[src/rtl/spi_pkg.sv]
// Shared definitions for the SPI master shift engine.
//   spi_state_e : engine states IDLE -> SETUP -> XFER -> HOLD -> GAP -> IDLE
//   DATA_W      : transfer width in bits
//   MODE0..3    : SPI modes as {cpol, cpha} pairs
package spi_pkg;

   localparam int DATA_W = 8;

   typedef enum logic [2:0] {
      IDLE  = 3'd0,
      SETUP = 3'd1,
      XFER  = 3'd2,
      HOLD  = 3'd3,
      GAP   = 3'd4
   } spi_state_e;

   typedef struct packed {
      logic cpol;
      logic cpha;
   } spi_mode_t;

   localparam spi_mode_t MODE0 = '{cpol: 1'b0, cpha: 1'b0};
   localparam spi_mode_t MODE1 = '{cpol: 1'b0, cpha: 1'b1};
   localparam spi_mode_t MODE2 = '{cpol: 1'b1, cpha: 1'b0};
   localparam spi_mode_t MODE3 = '{cpol: 1'b1, cpha: 1'b1};

endpackage

[src/rtl/spi_master_shifter_if.sv]
// Byte handshake and SPI pin bundle for spi_master_shifter.
//   tx_data/tx_valid/tx_ready : byte in. A byte moves on a clk edge where
//                               tx_valid and tx_ready are both high; tx_valid
//                               seen while tx_ready is low has no effect and
//                               tx_data need only be stable at that edge.
//   rx_data/rx_valid          : byte out; rx_valid is a one-cycle strobe,
//                               there is no back-pressure on it.
//   busy                      : transfer in progress
//   sclk/mosi/miso/cs_n       : SPI pins
// Modports: master = the SPI engine, slave = the user of the engine.
interface spi_master_shifter_if
   import spi_pkg::*;
   ();

   logic [DATA_W-1:0] tx_data;
   logic              tx_valid;
   logic              tx_ready;
   logic [DATA_W-1:0] rx_data;
   logic              rx_valid;
   logic              busy;
   logic              sclk;
   logic              mosi;
   logic              miso;
   logic              cs_n;

   modport master (
      input  tx_data, tx_valid, miso,
      output tx_ready, rx_data, rx_valid, busy, sclk, mosi, cs_n
   );

   modport slave (
      output tx_data, tx_valid, miso,
      input  tx_ready, rx_data, rx_valid, busy, sclk, mosi, cs_n
   );

endinterface

[src/rtl/spi_clk_gen.sv]
// sclk timing generator: a CLK_DIV half-period down-counter.
//   clk, reset : system clock, asynchronous active-low reset
//   en_i       : high while a transfer is in SETUP/XFER/HOLD/GAP
//   edge_o     : one-cycle strobe every CLK_DIV cycles while enabled
//   leading_o  : strobe is a leading edge (first, third, ... strobe)
module spi_clk_gen #(
   parameter int CLK_DIV = 2
) (
   input  logic clk,
   input  logic reset,
   input  logic en_i,
   output logic edge_o,
   output logic leading_o
);

   localparam logic [7:0] RELOAD = 8'(CLK_DIV - 1);

   logic [7:0] cnt_q, cnt_d;
   logic       phase_q, phase_d;

   // Counter rests at CLK_DIV-1 while disabled so the first strobe lands
   // exactly CLK_DIV cycles after the engine leaves IDLE.
   always_comb begin
      cnt_d   = cnt_q;
      phase_d = phase_q;
      if (!en_i) begin
         cnt_d   = RELOAD;
         phase_d = 1'b0;
      end else if (cnt_q == 8'd0) begin
         cnt_d   = RELOAD;
         phase_d = ~phase_q;
      end else begin
         cnt_d = cnt_q - 8'd1;
      end
   end

   always_ff @(posedge clk or negedge reset) begin
      if (!reset) begin
         cnt_q   <= 8'd0;
         phase_q <= 1'b0;
      end else begin
         cnt_q   <= cnt_d;
         phase_q <= phase_d;
      end
   end

   assign edge_o    = en_i && (cnt_q == 8'd0);
   assign leading_o = ~phase_q;

endmodule

[src/rtl/spi_master_shifter.sv]
// SPI master shift engine feeding the 8-bit capture register stage.
//   clk, reset  : system clock, asynchronous active-low reset
//   bus         : byte handshake + SPI pins (master modport)
//   dbg_state_o : current engine state
// One byte per transfer, MSB first. rx_valid pulses for one cycle when
// rx_data is loaded, at the HOLD -> GAP transition.
module spi_master_shifter
   import spi_pkg::*;
#(
   parameter int   CLK_DIV = 2,
   parameter logic CPOL    = 1'b0,
   parameter logic CPHA    = 1'b0
) (
   input  logic                 clk,
   input  logic                 reset,
   spi_master_shifter_if.master bus,
   output spi_state_e           dbg_state_o
);

   spi_state_e        state_q;
   logic              sclk_q, mosi_q, cs_n_q, tx_ready_q, busy_q, rx_valid_q;
   logic [DATA_W-1:0] tx_sr_q, rx_sr_q, rx_data_q;
   logic [3:0]        edge_cnt_q;

   logic sclk_edge, leading, sample, drive;

   spi_clk_gen #(.CLK_DIV(CLK_DIV)) u_clk_gen (
      .clk       (clk),
      .reset     (reset),
      .en_i      (state_q != IDLE),
      .edge_o    (sclk_edge),
      .leading_o (leading)
   );

   // CPHA=0: sample on leading edges, shift out on trailing edges (the
   // first bit goes out at accept, the last trailing edge shifts nothing).
   // CPHA=1: shift out on leading edges, sample on trailing edges.
   assign sample = CPHA ? ~leading : leading;
   assign drive  = CPHA ? leading : (~leading && (edge_cnt_q != 4'd15));

   always_ff @(posedge clk or negedge reset) begin
      if (!reset) begin
         state_q    <= IDLE;
         sclk_q     <= CPOL;
         mosi_q     <= 1'b0;
         cs_n_q     <= 1'b1;
         tx_ready_q <= 1'b1;
         busy_q     <= 1'b0;
         rx_data_q  <= '0;
         rx_valid_q <= 1'b0;
         tx_sr_q    <= '0;
         rx_sr_q    <= '0;
         edge_cnt_q <= 4'd0;
      end else begin
         rx_valid_q <= 1'b0;
         case (state_q)
            IDLE: begin
               if (bus.tx_valid && tx_ready_q) begin
                  tx_sr_q    <= bus.tx_data;
                  rx_sr_q    <= '0;
                  edge_cnt_q <= 4'd0;
                  cs_n_q     <= 1'b0;
                  busy_q     <= 1'b1;
                  tx_ready_q <= 1'b0;
                  mosi_q     <= CPHA ? 1'b0 : bus.tx_data[DATA_W-1];
                  state_q    <= SETUP;
               end
            end
            // The SETUP strobe is sclk edge 0, so both states share the
            // edge handling; edge_cnt_q indexes the edge being taken.
            SETUP, XFER: begin
               if (sclk_edge) begin
                  sclk_q <= ~sclk_q;
                  if (sample) rx_sr_q <= {rx_sr_q[DATA_W-2:0], bus.miso};
                  if (drive) begin
                     mosi_q  <= CPHA ? tx_sr_q[DATA_W-1] : tx_sr_q[DATA_W-2];
                     tx_sr_q <= {tx_sr_q[DATA_W-2:0], 1'b0};
                  end
                  if (edge_cnt_q == 4'd15) begin
                     state_q <= HOLD;
                  end else begin
                     edge_cnt_q <= edge_cnt_q + 4'd1;
                     state_q    <= XFER;
                  end
               end
            end
            HOLD: begin
               if (sclk_edge) begin
                  cs_n_q     <= 1'b1;
                  rx_data_q  <= rx_sr_q;
                  rx_valid_q <= 1'b1;
                  mosi_q     <= 1'b0;
                  state_q    <= GAP;
               end
            end
            GAP: begin
               if (sclk_edge) begin
                  tx_ready_q <= 1'b1;
                  busy_q     <= 1'b0;
                  state_q    <= IDLE;
               end
            end
            default: state_q <= IDLE;
         endcase
      end
   end

   assign bus.sclk     = sclk_q;
   assign bus.mosi     = mosi_q;
   assign bus.cs_n     = cs_n_q;
   assign bus.tx_ready = tx_ready_q;
   assign bus.busy     = busy_q;
   assign bus.rx_data  = rx_data_q;
   assign bus.rx_valid = rx_valid_q;
   assign dbg_state_o  = state_q;

endmodule

[src/flat_wrapper.sv]
// flat-port wrapper written by rule: the top's interface ports become plain ports
module spi_master_shifter_flat import spi_pkg::*;
#(
   parameter int   CLK_DIV = 2,
   parameter logic CPOL    = 1'b0,
   parameter logic CPHA    = 1'b0
)
  (clk, reset, dbg_state_o, bus_tx_data, bus_tx_valid, bus_miso, bus_tx_ready, bus_rx_data, bus_rx_valid, bus_busy, bus_sclk, bus_mosi, bus_cs_n);
  spi_master_shifter_if bus_i ();
  input  logic clk;
  input  logic reset;
  output spi_state_e dbg_state_o;
  input wire logic [$bits(bus_i.tx_data)-1:0] bus_tx_data;
  input wire logic [$bits(bus_i.tx_valid)-1:0] bus_tx_valid;
  input wire logic [$bits(bus_i.miso)-1:0] bus_miso;
  output wire logic [$bits(bus_i.tx_ready)-1:0] bus_tx_ready;
  output wire logic [$bits(bus_i.rx_data)-1:0] bus_rx_data;
  output wire logic [$bits(bus_i.rx_valid)-1:0] bus_rx_valid;
  output wire logic [$bits(bus_i.busy)-1:0] bus_busy;
  output wire logic [$bits(bus_i.sclk)-1:0] bus_sclk;
  output wire logic [$bits(bus_i.mosi)-1:0] bus_mosi;
  output wire logic [$bits(bus_i.cs_n)-1:0] bus_cs_n;
  assign bus_i.tx_data = bus_tx_data;
  assign bus_i.tx_valid = bus_tx_valid;
  assign bus_i.miso = bus_miso;
  assign bus_tx_ready = bus_i.tx_ready;
  assign bus_rx_data = bus_i.rx_data;
  assign bus_rx_valid = bus_i.rx_valid;
  assign bus_busy = bus_i.busy;
  assign bus_sclk = bus_i.sclk;
  assign bus_mosi = bus_i.mosi;
  assign bus_cs_n = bus_i.cs_n;
  spi_master_shifter #(.CLK_DIV(CLK_DIV), .CPOL(CPOL), .CPHA(CPHA)) u_core (.clk(clk), .reset(reset), .bus(bus_i), .dbg_state_o(dbg_state_o));
endmodule
[config.mk]
export PLATFORM = asap7
export DESIGN_NAME = spi_master_shifter_flat
export DESIGN_NICKNAME = d
export VERILOG_FILES = /design/src/rtl/spi_pkg.sv /design/src/rtl/spi_master_shifter_if.sv /design/src/rtl/spi_clk_gen.sv /design/src/rtl/spi_master_shifter.sv /design/src/flat_wrapper.sv
export SDC_FILE = /design/constraint.sdc
export NUM_CORES = 1
export LEC_CHECK = 0
export ABC_AREA = 0
export ABC_CLOCK_PERIOD_IN_PS = 470
export BUFFER_PORTS_ARGS = -buffer_cell BUFx2_ASAP7_75t_R
export CAP_MARGIN = 20
export CORE_MARGIN = 1
export CORE_UTILIZATION = 45
export CORNER = TC
export DETAILED_ROUTE_END_ITERATION = 8
export GPL_TIMING_DRIVEN = 0
export HOLD_SLACK_MARGIN = 8.0
export PLACE_DENSITY = 0.73
export SYNTH_ARGS = -nofsm -noshare
export SYNTH_HDL_FRONTEND = slang
export SYNTH_HIERARCHICAL = 1
export SYNTH_MINIMUM_KEEP_SIZE = 0
export SYNTH_SLANG_ARGS = --single-unit
[constraint.sdc]
# times in ps, capacitances in fF
create_clock -name clk -period 470 [get_ports clk]
set_input_delay 47 -clock clk [delete_from_list [all_inputs] [get_ports clk]]
set_output_delay 47 -clock clk [all_outputs]
set_load 1 [all_outputs]
# Word level (Yosys, flattened, before mapping)
# Cells that the tools add are included.
# W data, S select, Z words.
# totals
reg_bits,45
in_bits,12
# classes
add_sub_neg,2
n_eq_ne,14
muxes,35
n_bitwise,2
n_reduce_logical,20
# op_table
op,n
$mux W8,5
$mux W7,3
$pmux W8 S2,1
$reduce_and A4 Y1,4
$pmux W7 S2,1
$mux W1,12
$mux W3,4
$mux W4,3
$ne A2 B1 Y1 const B,6
$pmux W3 S4,1
$logic_not A8 Y1,1
$pmux W4 S2,1
$sub A8 B1 Y8 const B,1
$eq A3 B2 Y1 const B,2
$pmux W1 S2,3
$reduce_and A3 Y1,2
$reduce_bool A2 Y1,3
$reduce_bool A3 Y1,2
$reduce_and A5 Y1,1
$add A4 B1 Y4 const B,1
$eq A4 B4 Y1 const B,1
$ne A2 B2 Y1 const B,2
$ne A4 B4 Y1 const B,1
$reduce_and A2 Y1,2
other kinds (7),10

# Logic depth before layout (Yosys ltp)
# Gate-level depths: netlist of the first run.
# depth
ltp_word,5
mapped_depth,13

# Modules after synthesis
# The synthesis of the first run kept the hierarchy.
# by_module_without_submodules
module,n_inst,cells_per_inst,area_per_inst_um2,seq_area_each_um2
spi_master_shifter,1,187,27.964,13.647
spi_clk_gen,1,40,6.576,3.412

# Worst setup path after synthesis of the first run
# OpenSTA, ideal clock, no wires.
# synth_path
path_type,register to register
start,register u_core.state_q[2] (netlist: u_core/dbg_state_o[2])
end,register u_core.rx_sr_q[1]
setup_ps,21.5
t_arrival_ps,349.9
required_time_ps,448.5
path_slack_ps,98.6
stages_incl_launch_ff,13
path_buffers,5
path_cell_list,DFFASRHQNx1 BUFx2 BUFx2 NAND2x1 BUFx2 AND3x1 BUFx3 INVx1 OA21x2 AO221x1 BUFx6f OR3x1 NAND2x1
# synth_via
elab_chain_len,4
word_cells_on_any_way,12
classes_between,5 x eq/ne; 1 x mux; 6 x reduce/logical
# synth_rtl
element,line,rtl
start: declaration,spi_master_shifter.sv:20,spi_state_e state_q;
start signal: assignment,spi_master_shifter.sv:43,state_q <= IDLE;
start signal: assignment,spi_master_shifter.sv:66,state_q <= SETUP;
start signal: assignment,spi_master_shifter.sv:80,state_q <= HOLD;
$reduce_bool A3 Y1,spi_master_shifter.sv:30,".en_i (state_q != IDLE),"
$logic_and A1 B1 Y1,spi_clk_gen.sv:47,assign edge_o = en_i && (cnt_q == 8'd0);
net u_core.sclk_edge,spi_master_shifter.sv:25,"logic sclk_edge, leading, sample, drive;"
$ne A2 B1 Y1 (no source line),-,
$reduce_and A4 Y1 (no source line),-,
end signal: assignment,spi_master_shifter.sv:74,"if (sample) rx_sr_q <= {rx_sr_q[DATA_W-2:0], bus.miso};"
end: declaration,spi_master_shifter.sv:22,"logic [DATA_W-1:0] tx_sr_q, rx_sr_q, rx_data_q;"
# The timed path passes the listed nets, and every way through them passes these cells.
# A chain may end at the register's enable or synchronous reset.

# Final worst setup path of the first run
# Same ends and word-level chain as after synthesis.

==> results of run 1 <==
-- state kept, by name (all words and copies together), names as in the netlist --
signal / flops
u_core/bus.rx_data: 8
u_core/rx_sr_q: 8
u_core/u_clk_gen/cnt_q: 8
u_core/tx_sr_q: 7
u_core/edge_cnt_q: 4
u_core/dbg_state_o: 3
u_core/bus.busy: 1
u_core/bus.cs_n: 1
u_core/bus.mosi: 1
u_core/bus.rx_valid: 1
u_core/bus.sclk: 1
u_core/bus.tx_ready: 1
u_core/u_clk_gen/phase_q: 1
-- power by group --
group | internal (uW) | total, uW | switching, uW
Clock | 21.0 | 57.6 | 36.6
Combinational | 130 | 274 | 144
Sequential | 162 | 198 | 35.7
-- cell families after synthesis --
| group | synth area share (%) |
|---|---|
| flip-flops | 49.39 |
| buffers and inverters | 8.316 |
| other | 0.2533 |
| AO/OA/AOI/OAI | 21.15 |
| AND/OR/NAND/NOR | 19.00 |
| XOR/XNOR | 1.900 |
-- repair_timing --
| action | in CTS | in global routing |
|---|---|---|
| setup buffers | 0 | 0 |
| hold endpoints to repair | 2 | 0 |
| hold buffers | 2 | 0 |
-- cell type report --
type                       count  share of cell area (%)
clock inverter                 1                  0.1771
sequential                    45                   41.45
clock buffer                   7                   1.488
multi-input combinational    139                   35.28
timing repair buffer          30                   5.314
tap                           64                   4.534
tie                           45                   4.782
inverter                      29                   3.259
buffer                        12                   3.719
-- tightest hold or removal path, cell delays in order --
cell and delay, ps:
BUFx2 17, AO21x1 19, NAND2x1 8
-- stage by stage --
| step | total power [uW] | setup slack, ps | utilization (%) |
|---|---|---|---|
| 2_1_floorplan | 431.3 | 98.56 | - |
| 3_3_place_gp | 473.2 | 74.50 | 53.69 |
| 3_5_place_dp | 476.8 | 71.73 | 53.69 |
| 4_1_cts | 531.8 | 62.38 | 54.79 |
| 5_1_grt | 550.3 | 46.11 | 54.79 |
| 6_report | 529.4 | 62.15 | 54.79 |
-- metal layers --
layer | part of all wire (%) | up-vias | global-route usage, %
M1 | - | 868 | -
M2 | 39 | 1261 | 14.32
M3 | 50 | 96 | 12.60
M4 | 7.1 | 18 | 1.686
M5 | 3.4 | 0 | 2.311
M6 | 0 | 0 | 0
M7 | 0 | - | 0
-- cell usage in the layout (no fill, tap or decap), types with 3 or more instances in the layout --
| master | Yosys | final |
|---|---|---|
| NOR2x1 | 5 | 5 |
| AOI21x1 | 16 | 16 |
| OR3x1 | 8 | 8 |
| NAND2x1 | 33 | 33 |
| BUFx2 | 3 | 39 |
| OAI22x1 | 6 | 6 |
| AND4x1 | 3 | 3 |
| BUFx3 | 4 | 4 |
| DFFASRHQNx1 | 45 | 45 |
| AND3x1 | 10 | 10 |
| OAI21x1 | 3 | 3 |
| TIEHIx1 | 2 | 45 |
| OA211x2 | 4 | 4 |
| INVx1 | 28 | 28 |
| OA21x2 | 26 | 26 |
| AO21x1 | 8 | 8 |
| XNOR2x2 | 3 | 3 |
| BUFx6f | 3 | 3 |
-- how the worst min path moves through the flow --
stage / startpoint / endpoint / depth (start not counted) / slack (ps)
2_1_floorplan: reset / u_core/bus.cs_n / 0 / 20
3_3_place_gp: u_core/tx_sr_q[5] / u_core/tx_sr_q[5] / 1 / 56
3_5_place_dp: u_core/tx_sr_q[5] / u_core/tx_sr_q[5] / 1 / 57
4_1_cts: bus_tx_valid / u_core/bus.tx_ready / 3 / 10
5_1_grt: bus_tx_valid / u_core/bus.tx_ready / 3 / 10
6_report: bus_tx_valid / u_core/bus.tx_ready / 3 / 11
==> qor.yml, run 1 <==
async_flop_share_pct: 100.0
place.gp.congestion: 0.5544
cp-endpoint: "u_core/rx_sr_q[1]"
critical_path.startpoint: "u_core/dbg_state_o[2]"
whs_ps: 11.01
period_share_pct: 86.78
dr.pass1.iters: 3
min_period_ps: 407.9
cp_top_family: "buffers and inverters"
post-route-drc-count: 0
area_delta_synth_final_pct: 19.16
antenna_cells: 0
cts_tree: "done"
synthTopCellsByCount: "DFFASRHQNx1, NAND2x1, INVx1, OA21x2, AOI21x1"
clk_latency_ps: 57
syn_avg_cell_area_um2: 0.1522
slowest_stage: "DFFASRHQNx1"
regArea_um2: 17.06
grt_pass1_wl_um: 943
yosysMostFrequentCell: "DFFASRHQNx1"
m3_length_um: 278
multi_input_area_um2: 14.52
ant_nets: 0
wl_um: 551
synth_flop_cell: "DFFASRHQNx1"
drv_slew: 0
setup_viol: 0
cts_resized: 0
dp_cells: 362
nNetsFinal: 319
h-tree-depth: 2
wl_m2_um: 214
ios: 29
hpwlAfterDp_um: 402.8
grt_overflow_total: 0
die-area_um2: 115.8
slew_headroom_pct: 36.73
fin_skew_ps: 7.382
first_iter_violations: 43
grt_max_degree: 46
track_usage_pct: 6.302
crit_fanout: 10
layoutNonFillerInstCount: 372
netlist_instances: 227
worst_pin_slew_ps: 202.5
start_util_pct: 45.98
p_leak_uw: 0.02816
crit_path_cell_trace: "BUFx2 -> BUFx2 -> NAND2x1 -> BUFx2 -> AND3x1 -> BUFx3 -> INVx1 -> OA21x2 -> AO221x1 -> BUFx6f -> OR3x1 -> NAND2x1"
cts_buffer_depth: 2
finish.instance_area_um2: 41.16
cp.required_ps: 508
worst_ir_drop_vdd_uv: 3348
vias_per_cell: 6.030
hp-class: "input port to register"
reg2reg_depth: 12
fin_tns_setup_ps: 0
critPathLaunchType: "register"
die_x_um: 10.76
cp-end-kind: "register"
portBuffers: 28
path_buf_inv: 6
final.fill_count: 403
place_area_um2: 40.33
worstReg2RegStart: "u_core/dbg_state_o[2]"
netlist_top_cells_area: "DFFASRHQNx1, NAND2x1, OA21x2"
ys_ff_latch: 45
clkTransAtPathRegs_ps: 44
yosysTopAreaCellShare_pct: 49.39
path_class: "register to register"
fp-row-count: 32
root_buffer: "BUFx2"
max_freq_mhz: 2452
m4_length_um: 39
synth_warnings: 34
r2r-end: "u_core/rx_sr_q[1]"
critical_path_arrival_ps: 446
clock-sinks: 45
rsz0062_at_grt: "false"
drive_above_1_share_pct: 29.55
critPathMostFrequentCell: "BUFx2"
status: "finished clean"
yosysUniqueCellTypes: 33
num_vias: 2243
grt_pass1_vias: 2131
cellPowerDensity_nw_per_um2: 12860
yosys.area.top_type: "DFFASRHQNx1"
wire_per_inst_um: 1.481
cts_buffers: 5
die_h_um: 10.76
cp_num_cells: 12
hold_viol_final: 0
max_cap_viol_count: 0
critPathMaxStageDelay_ps: 63
fp.coreArea_um2: 75.12
syn-cell-area_um2: 34.54
r2r_slack_ps: 62
yosysSeqAreaShare_pct: 49.39
(Power assumes the default switching activity.)
==> run 2: changes to the inputs <==
ABC_AREA = 1   (was 0)
PLACE_DENSITY = 0.72   (was 0.73)
==> run 2 against run 1 <==
Against the previous run:
- die area rose by 8.2%
- final area rose by 8.4%
- synthesized cell count rose by 22%
- largest cell class is now multi-input combinational cells
==> qor.yml, run 2 <==
status: "finished clean"
cp_top_family: "simple AND/OR/NAND/NOR gates"
drv_slew: 0  # unchanged
slowest_stage: "DFFASRHQNx1"
cts_buffer_depth: 2  # unchanged
wire_per_inst_um: 1.382  # -6.7%
clk_latency_ps: 58  # about the same
period_share_pct: 70.64  # -16 points
die_x_um: 11.20  # +4.0%
synth_warnings: 34  # unchanged
total_power_uw: 611.3  # +15%
dr.pass1.iters: 3  # unchanged
path_buf_inv: 2  # -4
die-area_um2: 125.3  # +8.2%
fp-row-count: 33  # +3.1%
setup_viol: 0  # unchanged
vias_per_cell: 5.649  # -6.3%
num_vias: 2395  # +6.8%
h-tree-depth: 2  # unchanged
area_delta_synth_final_pct: 17.20
crit_fanout: 10  # unchanged
clock-sinks: 45  # unchanged
netlist_top_cells_area: "DFFASRHQNx1, OAI21x1, NOR2x1"
yosys.area.top_type: "DFFASRHQNx1"
place.gp.congestion: 0.4978  # -10%
hold_viol_final: 0  # unchanged
postLayoutCoreUtil_pct: 54.85  # +0.056 points
grt_pass1_vias: 2324  # +9.1%
nNetsFinal: 369  # +16%
final.fill_count: 473  # +17%
die_h_um: 11.20  # +4.0%
rsz0062_at_grt: "false"
async_flop_share_pct: 100.0  # unchanged
syn-cell-area_um2: 38.05  # +10%
critPathMostFrequentCell: "BUFx2"
yosysSeqAreaShare_pct: 44.83  # -4.6 points
cts_buffers: 5  # unchanged
p_leak_uw: 0.02834  # +0.65%
path_class: "register to register"
fin_skew_ps: 5.700  # -1.682 ps
yosysUniqueCellTypes: 23  # -30%
cellPowerDensity_nw_per_um2: 13710  # +6.6%
synth_flop_cell: "DFFASRHQNx1"
antenna_cells: 0  # unchanged
fin_tns_setup_ps: 0  # unchanged
grt_pass1_wl_um: 1020  # +8.2%
ys_ff_latch: 45  # unchanged
final_cell_mix: "INVx1, OAI21x1, DFFASRHQNx1, TIEHIx1, BUFx2"
hold_buffers: 1  # -1
track_usage_pct: 6.273  # -0.029 points
min_period_ps: 332.0  # -75.84 ps
cp.required_ps: 513  # +6 ps
grt_overflow_total: 0  # unchanged
max_cap_viol_count: 0  # unchanged
postCtsSetupBuffers: 0  # unchanged
first_iter_violations: 41  # -4.7%
yosysTopAreaCellShare_pct: 44.83  # -4.6 points
start_util_pct: 46.80  # +0.82 points
syn_avg_cell_area_um2: 0.1369  # -10%
grt_max_degree: 46  # unchanged
critPathMaxStageDelay_ps: 81  # +18 ps
worst_ir_drop_vdd_uv: 3293  # -1.6%
post-route-drc-count: 0  # unchanged
worst_pin_slew_ps: 210.3  # +7.874 ps
max_freq_mhz: 3012  # +23%
ios: 29  # unchanged
wl_um: 586  # +6.4%
drive_above_1_share_pct: 21.51  # -8.0 points
ant_nets: 0  # unchanged
clkTransAtPathRegs_ps: 46  # +2 ps
netlist_instances: 278  # +22%
hpwlAfterDp_um: 440.1  # +9.3%
slew_headroom_pct: 34.27  # -2.5 points
critical_path_arrival_ps: 375  # -70 ps
cts_resized: 0  # unchanged
cts_tree: "done"
critPathLaunchType: "register"
synthTopCellsByCount: "INVx1, OAI21x1, DFFASRHQNx1, NOR2x1, NAND2x1"
cp-end-kind: "register"
root_buffer: "BUFx2"
portBuffers: 28  # unchanged
fp.coreArea_um2: 81.31  # +8.2%
hp-class: "input port to register"
crit_path_cell_trace: "NAND2x2 -> NOR2x2 -> AND3x1 -> BUFx2 -> NAND2x1 -> BUFx2 -> AO21x1"
==> run 2: cell count changes in the layout (fill, tap and decap cells not counted), sizes merged, moves of 5 or more <==
cell,delta
AND2,+7
AND3,-9
AO21,+9
AOI21,-7
BUF,-5
INV,+28
NAND2,-5
NOR2,+25
OA21,-20
OAI21,+48
OAI22,-6
OR3,-5
==> run 2: metrics by stage <==
stage	area [um^2]	worst slack [ps]	hold slack, ps	cells
after floorplan	39.93	166.9	20.33	321
after global placement	43.90	143.5	57.04	415
after detailed placement	43.90	142.7	57.75	415
after CTS	44.60	138.2	13.02	424
after global routing	44.60	124.4	11.30	424
final	44.60	138.0	13.40	424
==> run 2: layer usage <==
metal	vias to the layer above	wire, um	global-route usage [%]
M2	1323	241	13.91
M5	0	14	1.821
M4	18	43	2.078
M7	-	0	0
M3	81	286	12.79
M6	0	0	0
M1	973	-	-
==> run 2: final cells by class <==
class	count	area, um^2	area share [%]
multi-input cells	166	17.35	38.90
clock inverters	3	0.2624	0.5884
repair buffers	29	2.114	4.740
clock buffers	5	0.3645	0.8173
well taps	66	1.925	4.315
tie cells	45	1.968	4.413
inverters	55	2.493	5.590
plain buffers	10	1.064	2.386
flip-flops and latches	45	17.06	38.25
==> run 2: cell families (layout without fill, tap and decap cells) <==
family | after synthesis | in the layout | share of synthesized area [%]
compound gates | 84 | 84 | 24.14
buf+inv | 65 | 102 | 9.349
flops | 45 | 45 | 44.83
other cells | 2 | 45 | 0.2299
xor+xnor | 2 | 2 | 0.8429
simple gates | 80 | 80 | 20.61
==> run 2: final timing paths <==
kind	start	endpoint	slack, ps	cells past startpoint
worst min register to register	u_core/bus.busy	u_core/bus.busy	55	1
worst min-delay path	bus_tx_data[2]	u_core/tx_sr_q[2]	13	4
max in group asynchronous	reset	u_core/bus.cs_n	353	1
min in group asynchronous	reset	u_core/tx_sr_q[4]	19	1
worst max-delay path	u_core/u_clk_gen/cnt_q[0]	u_core/bus.rx_data[5]	138	7
worst max register to register	u_core/u_clk_gen/cnt_q[0]	u_core/bus.rx_data[5]	138	7
==> run 2: tightest hold or removal path: stages <==
cell,delay (ps)
BUFx2,15
NOR2x1,9
AO21x1,15
OAI21x1,9
==> run 2: where the power goes <==
part,switching (uW),internal (uW)
Sequential,30.4,157
Clock,40.7,14.3
Combinational,236,133
Total,307,304
==> run 3: changes to the inputs <==
ABC_AREA = 0   (was 1)
ABC_CLOCK_PERIOD_IN_PS = 290   (was 470)
PLACE_DENSITY = 0.75   (was 0.72)
clock period = 290 ps   (was 470 ps; I/O delays follow)
==> run 3 against run 2 <==
Against the previous run:
- non-clock buffer count grew 36
- global-route usage up 0.59 points
- the run now ends with setup timing unresolved
- clock power increased by 60%
- first-iteration DRC count grew 7.3%
- critical path type unchanged
- combinational power is 41% higher
- sequential power rose by 68%
- core utilization is 4.8 points higher
==> qor.yml, run 3 (synthesis gave the netlist of run 1 again) <==
status: "finished, violations left"
failed_checks: "setup timing"
postLayoutCoreUtil_pct: 59.61  # +4.8 points
cp-end-kind: "register"
h-tree-depth: 2  # unchanged
final.fill_count: 400  # -15%
dr.pass1.iters: 3  # unchanged
nNetsFinal: 352  # -4.6%
root_buffer: "BUFx2"
portBuffers: 28  # unchanged
clk_latency_ps: 54  # -3 ps
worst_ir_drop_vdd_uv: 4913  # +49%
wire_per_inst_um: 1.512  # +9.4%
r2r_slack_ps: -26  # -164 ps
die_h_um: 10.76  # -3.9%
grt_overflow_total: 0  # unchanged
regArea_um2: 17.06  # unchanged
drv_slew: 0  # unchanged
p_leak_uw: 0.03550  # +25%
grt_pass1_vias: 2281  # -1.9%
area_delta_synth_final_pct: 29.63
slowest_stage: "DFFASRHQNx1"
ant_nets: 0  # unchanged
die-area_um2: 115.8  # -7.6%
track_usage_pct: 6.864  # +0.59 points
drive_above_1_share_pct: 37.35  # +16 points
fin_ws_ps: -25.98  # -164.0 ps
worst_pin_slew_ps: 207.9  # -2.478 ps
critical_path_arrival_ps: 353  # -23 ps
cp.required_ps: 327  # -187 ps
setup_viol: 31  # +31
grt_max_degree: 46  # unchanged
hpwlAfterDp_um: 415.3  # -5.6%
hold_viol_final: 0  # unchanged
final_cell_mix: "BUFx2, DFFASRHQNx1, TIEHIx1"
num_vias: 2438  # +1.8%
cts_buffer_depth: 2  # unchanged
max_freq_mhz: 3165  # +5.1%
slew_headroom_pct: 35.05  # +0.77 points
r2r-end: "u_core/rx_sr_q[3]"
fin_skew_ps: 4.954  # -0.7459 ps
place.gp.congestion: 0.5423  # +8.9%
clkTransAtPathRegs_ps: 38  # -8 ps
crit_path_cell_trace: "AND5x2 -> AND3x1 -> BUFx6f -> AO21x1 -> NAND2x1 -> AO221x1 -> BUFx6f -> OR3x1 -> NAND2x1"
vias_per_cell: 6.035  # +6.8%
wl_um: 611  # +4.3%
min_period_ps: 316.0  # -16.03 ps
reg2reg_depth: 9  # +2
period_share_pct: 109.0  # +38 points
hp-class: "input port to asynchronous set/reset pin"
max_cap_viol_count: 0  # unchanged
cellPowerDensity_nw_per_um2: 20670  # +51%
critPathMaxStageDelay_ps: 69  # -12 ps
fp.coreArea_um2: 75.12  # -7.6%
path_class: "register to register"
grt_pass1_wl_um: 1022  # +0.20%
rsz0062_at_grt: "true"
multi_input_area_um2: 14.76  # -15%
fp-row-count: 32  # -3.0%
cts_buffers: 5  # unchanged
cts_tree: "done"
antenna_cells: 0  # unchanged
clock-sinks: 45  # unchanged
crit_fanout: 6  # -4
ios: 29  # unchanged
post-route-drc-count: 0  # unchanged
whs_ps: 6.510  # -6.885 ps
start_util_pct: 45.98  # -0.82 points
worstReg2RegStart: "u_core/u_clk_gen/cnt_q[3]"
die_x_um: 10.76  # -3.9%
first_iter_violations: 44  # +7.3%
critPathLaunchType: "register"
==> run 3: area by class of cell <==
| class | count | share of cell area (%) |
|---|---|---|
| Buffer | 8 | 2.996 |
| Clock buffer | 7 | 1.368 |
| Inverter | 29 | 3.093 |
| Multi-Input combinational cell | 139 | 32.95 |
| Sequential cell | 45 | 38.10 |
| Tap cell | 64 | 4.168 |
| Tie cell | 45 | 4.396 |
| Timing Repair Buffer | 67 | 12.93 |
==> run 3: what timing repair did <==
item	CTS	global route
setup endpoints to repair	32	36
gates cloned	1	0
endpoints found under the hold margin	9	0
hold buffers	11	0
pin swaps	8	9
setup buffers	17	11
gates resized for setup	13	7
==> run 3: layer usage <==
metal | wire length [um] | track usage (%) | vias to the layer above | share of wire, %
M5 | 25 | 2.609 | 0 | 4.1
M3 | 309 | 13.67 | 117 | 51
M1 | - | - | 933 | -
M2 | 232 | 15.69 | 1367 | 38
M4 | 43 | 1.686 | 21 | 7.0
M7 | 0 | 0 | - | 0
M6 | 0 | 0 | 0 | 0
==> run 3: worst max-delay path by stage <==
stage	cells past startpoint	startpoint	to	slack, ps
floorplan	12	u_core/dbg_state_o[1]	u_core/rx_sr_q[1]	-59
global placement	12	u_core/dbg_state_o[2]	u_core/rx_sr_q[3]	-80
detailed placement	12	u_core/dbg_state_o[2]	u_core/rx_sr_q[3]	-80
CTS	12	u_core/dbg_state_o[1]	u_core/rx_sr_q[3]	-49
global route	9	u_core/u_clk_gen/cnt_q[4]	u_core/rx_sr_q[3]	-32
finish	9	u_core/u_clk_gen/cnt_q[3]	u_core/rx_sr_q[3]	-26
==> run 3: metrics by stage <==
step                cells  setup WS [ps]  setup TNS [ps]  cell area [um^2]  total power, uW
floorplan             270         -58.70           -1205             36.71            705.7
global placement      362         -79.90           -1796             40.62            773.2
detailed placement    362         -80.04           -1795             40.62            780.5
CTS                   398         -49.05           -1198             44.26            927.1
global route          404         -32.35          -637.4             44.78            962.9
finish                404         -25.98          -426.0             44.78            925.5
==> run 3: critical path: cells and delay by family, from the launching register on <==
family | cells | cell delay [ps]
buffers and inverters | 2 | 42
flip-flops | 1 | 69
AND/OR/NAND/NOR | 5 | 131
AO/OA/AOI/OAI | 2 | 54
==> run 3: power by group <==
group / leakage [uW] / total [uW] / internal, uW / switching, uW
Sequential: 0.00729 / 316 / 262 / 53.9
Clock: 0.000648 / 88.0 / 32.6 / 55.4
Combinational: 0.0276 / 521 / 262 / 259
Total: 0.0355 / 925 / 557 / 368
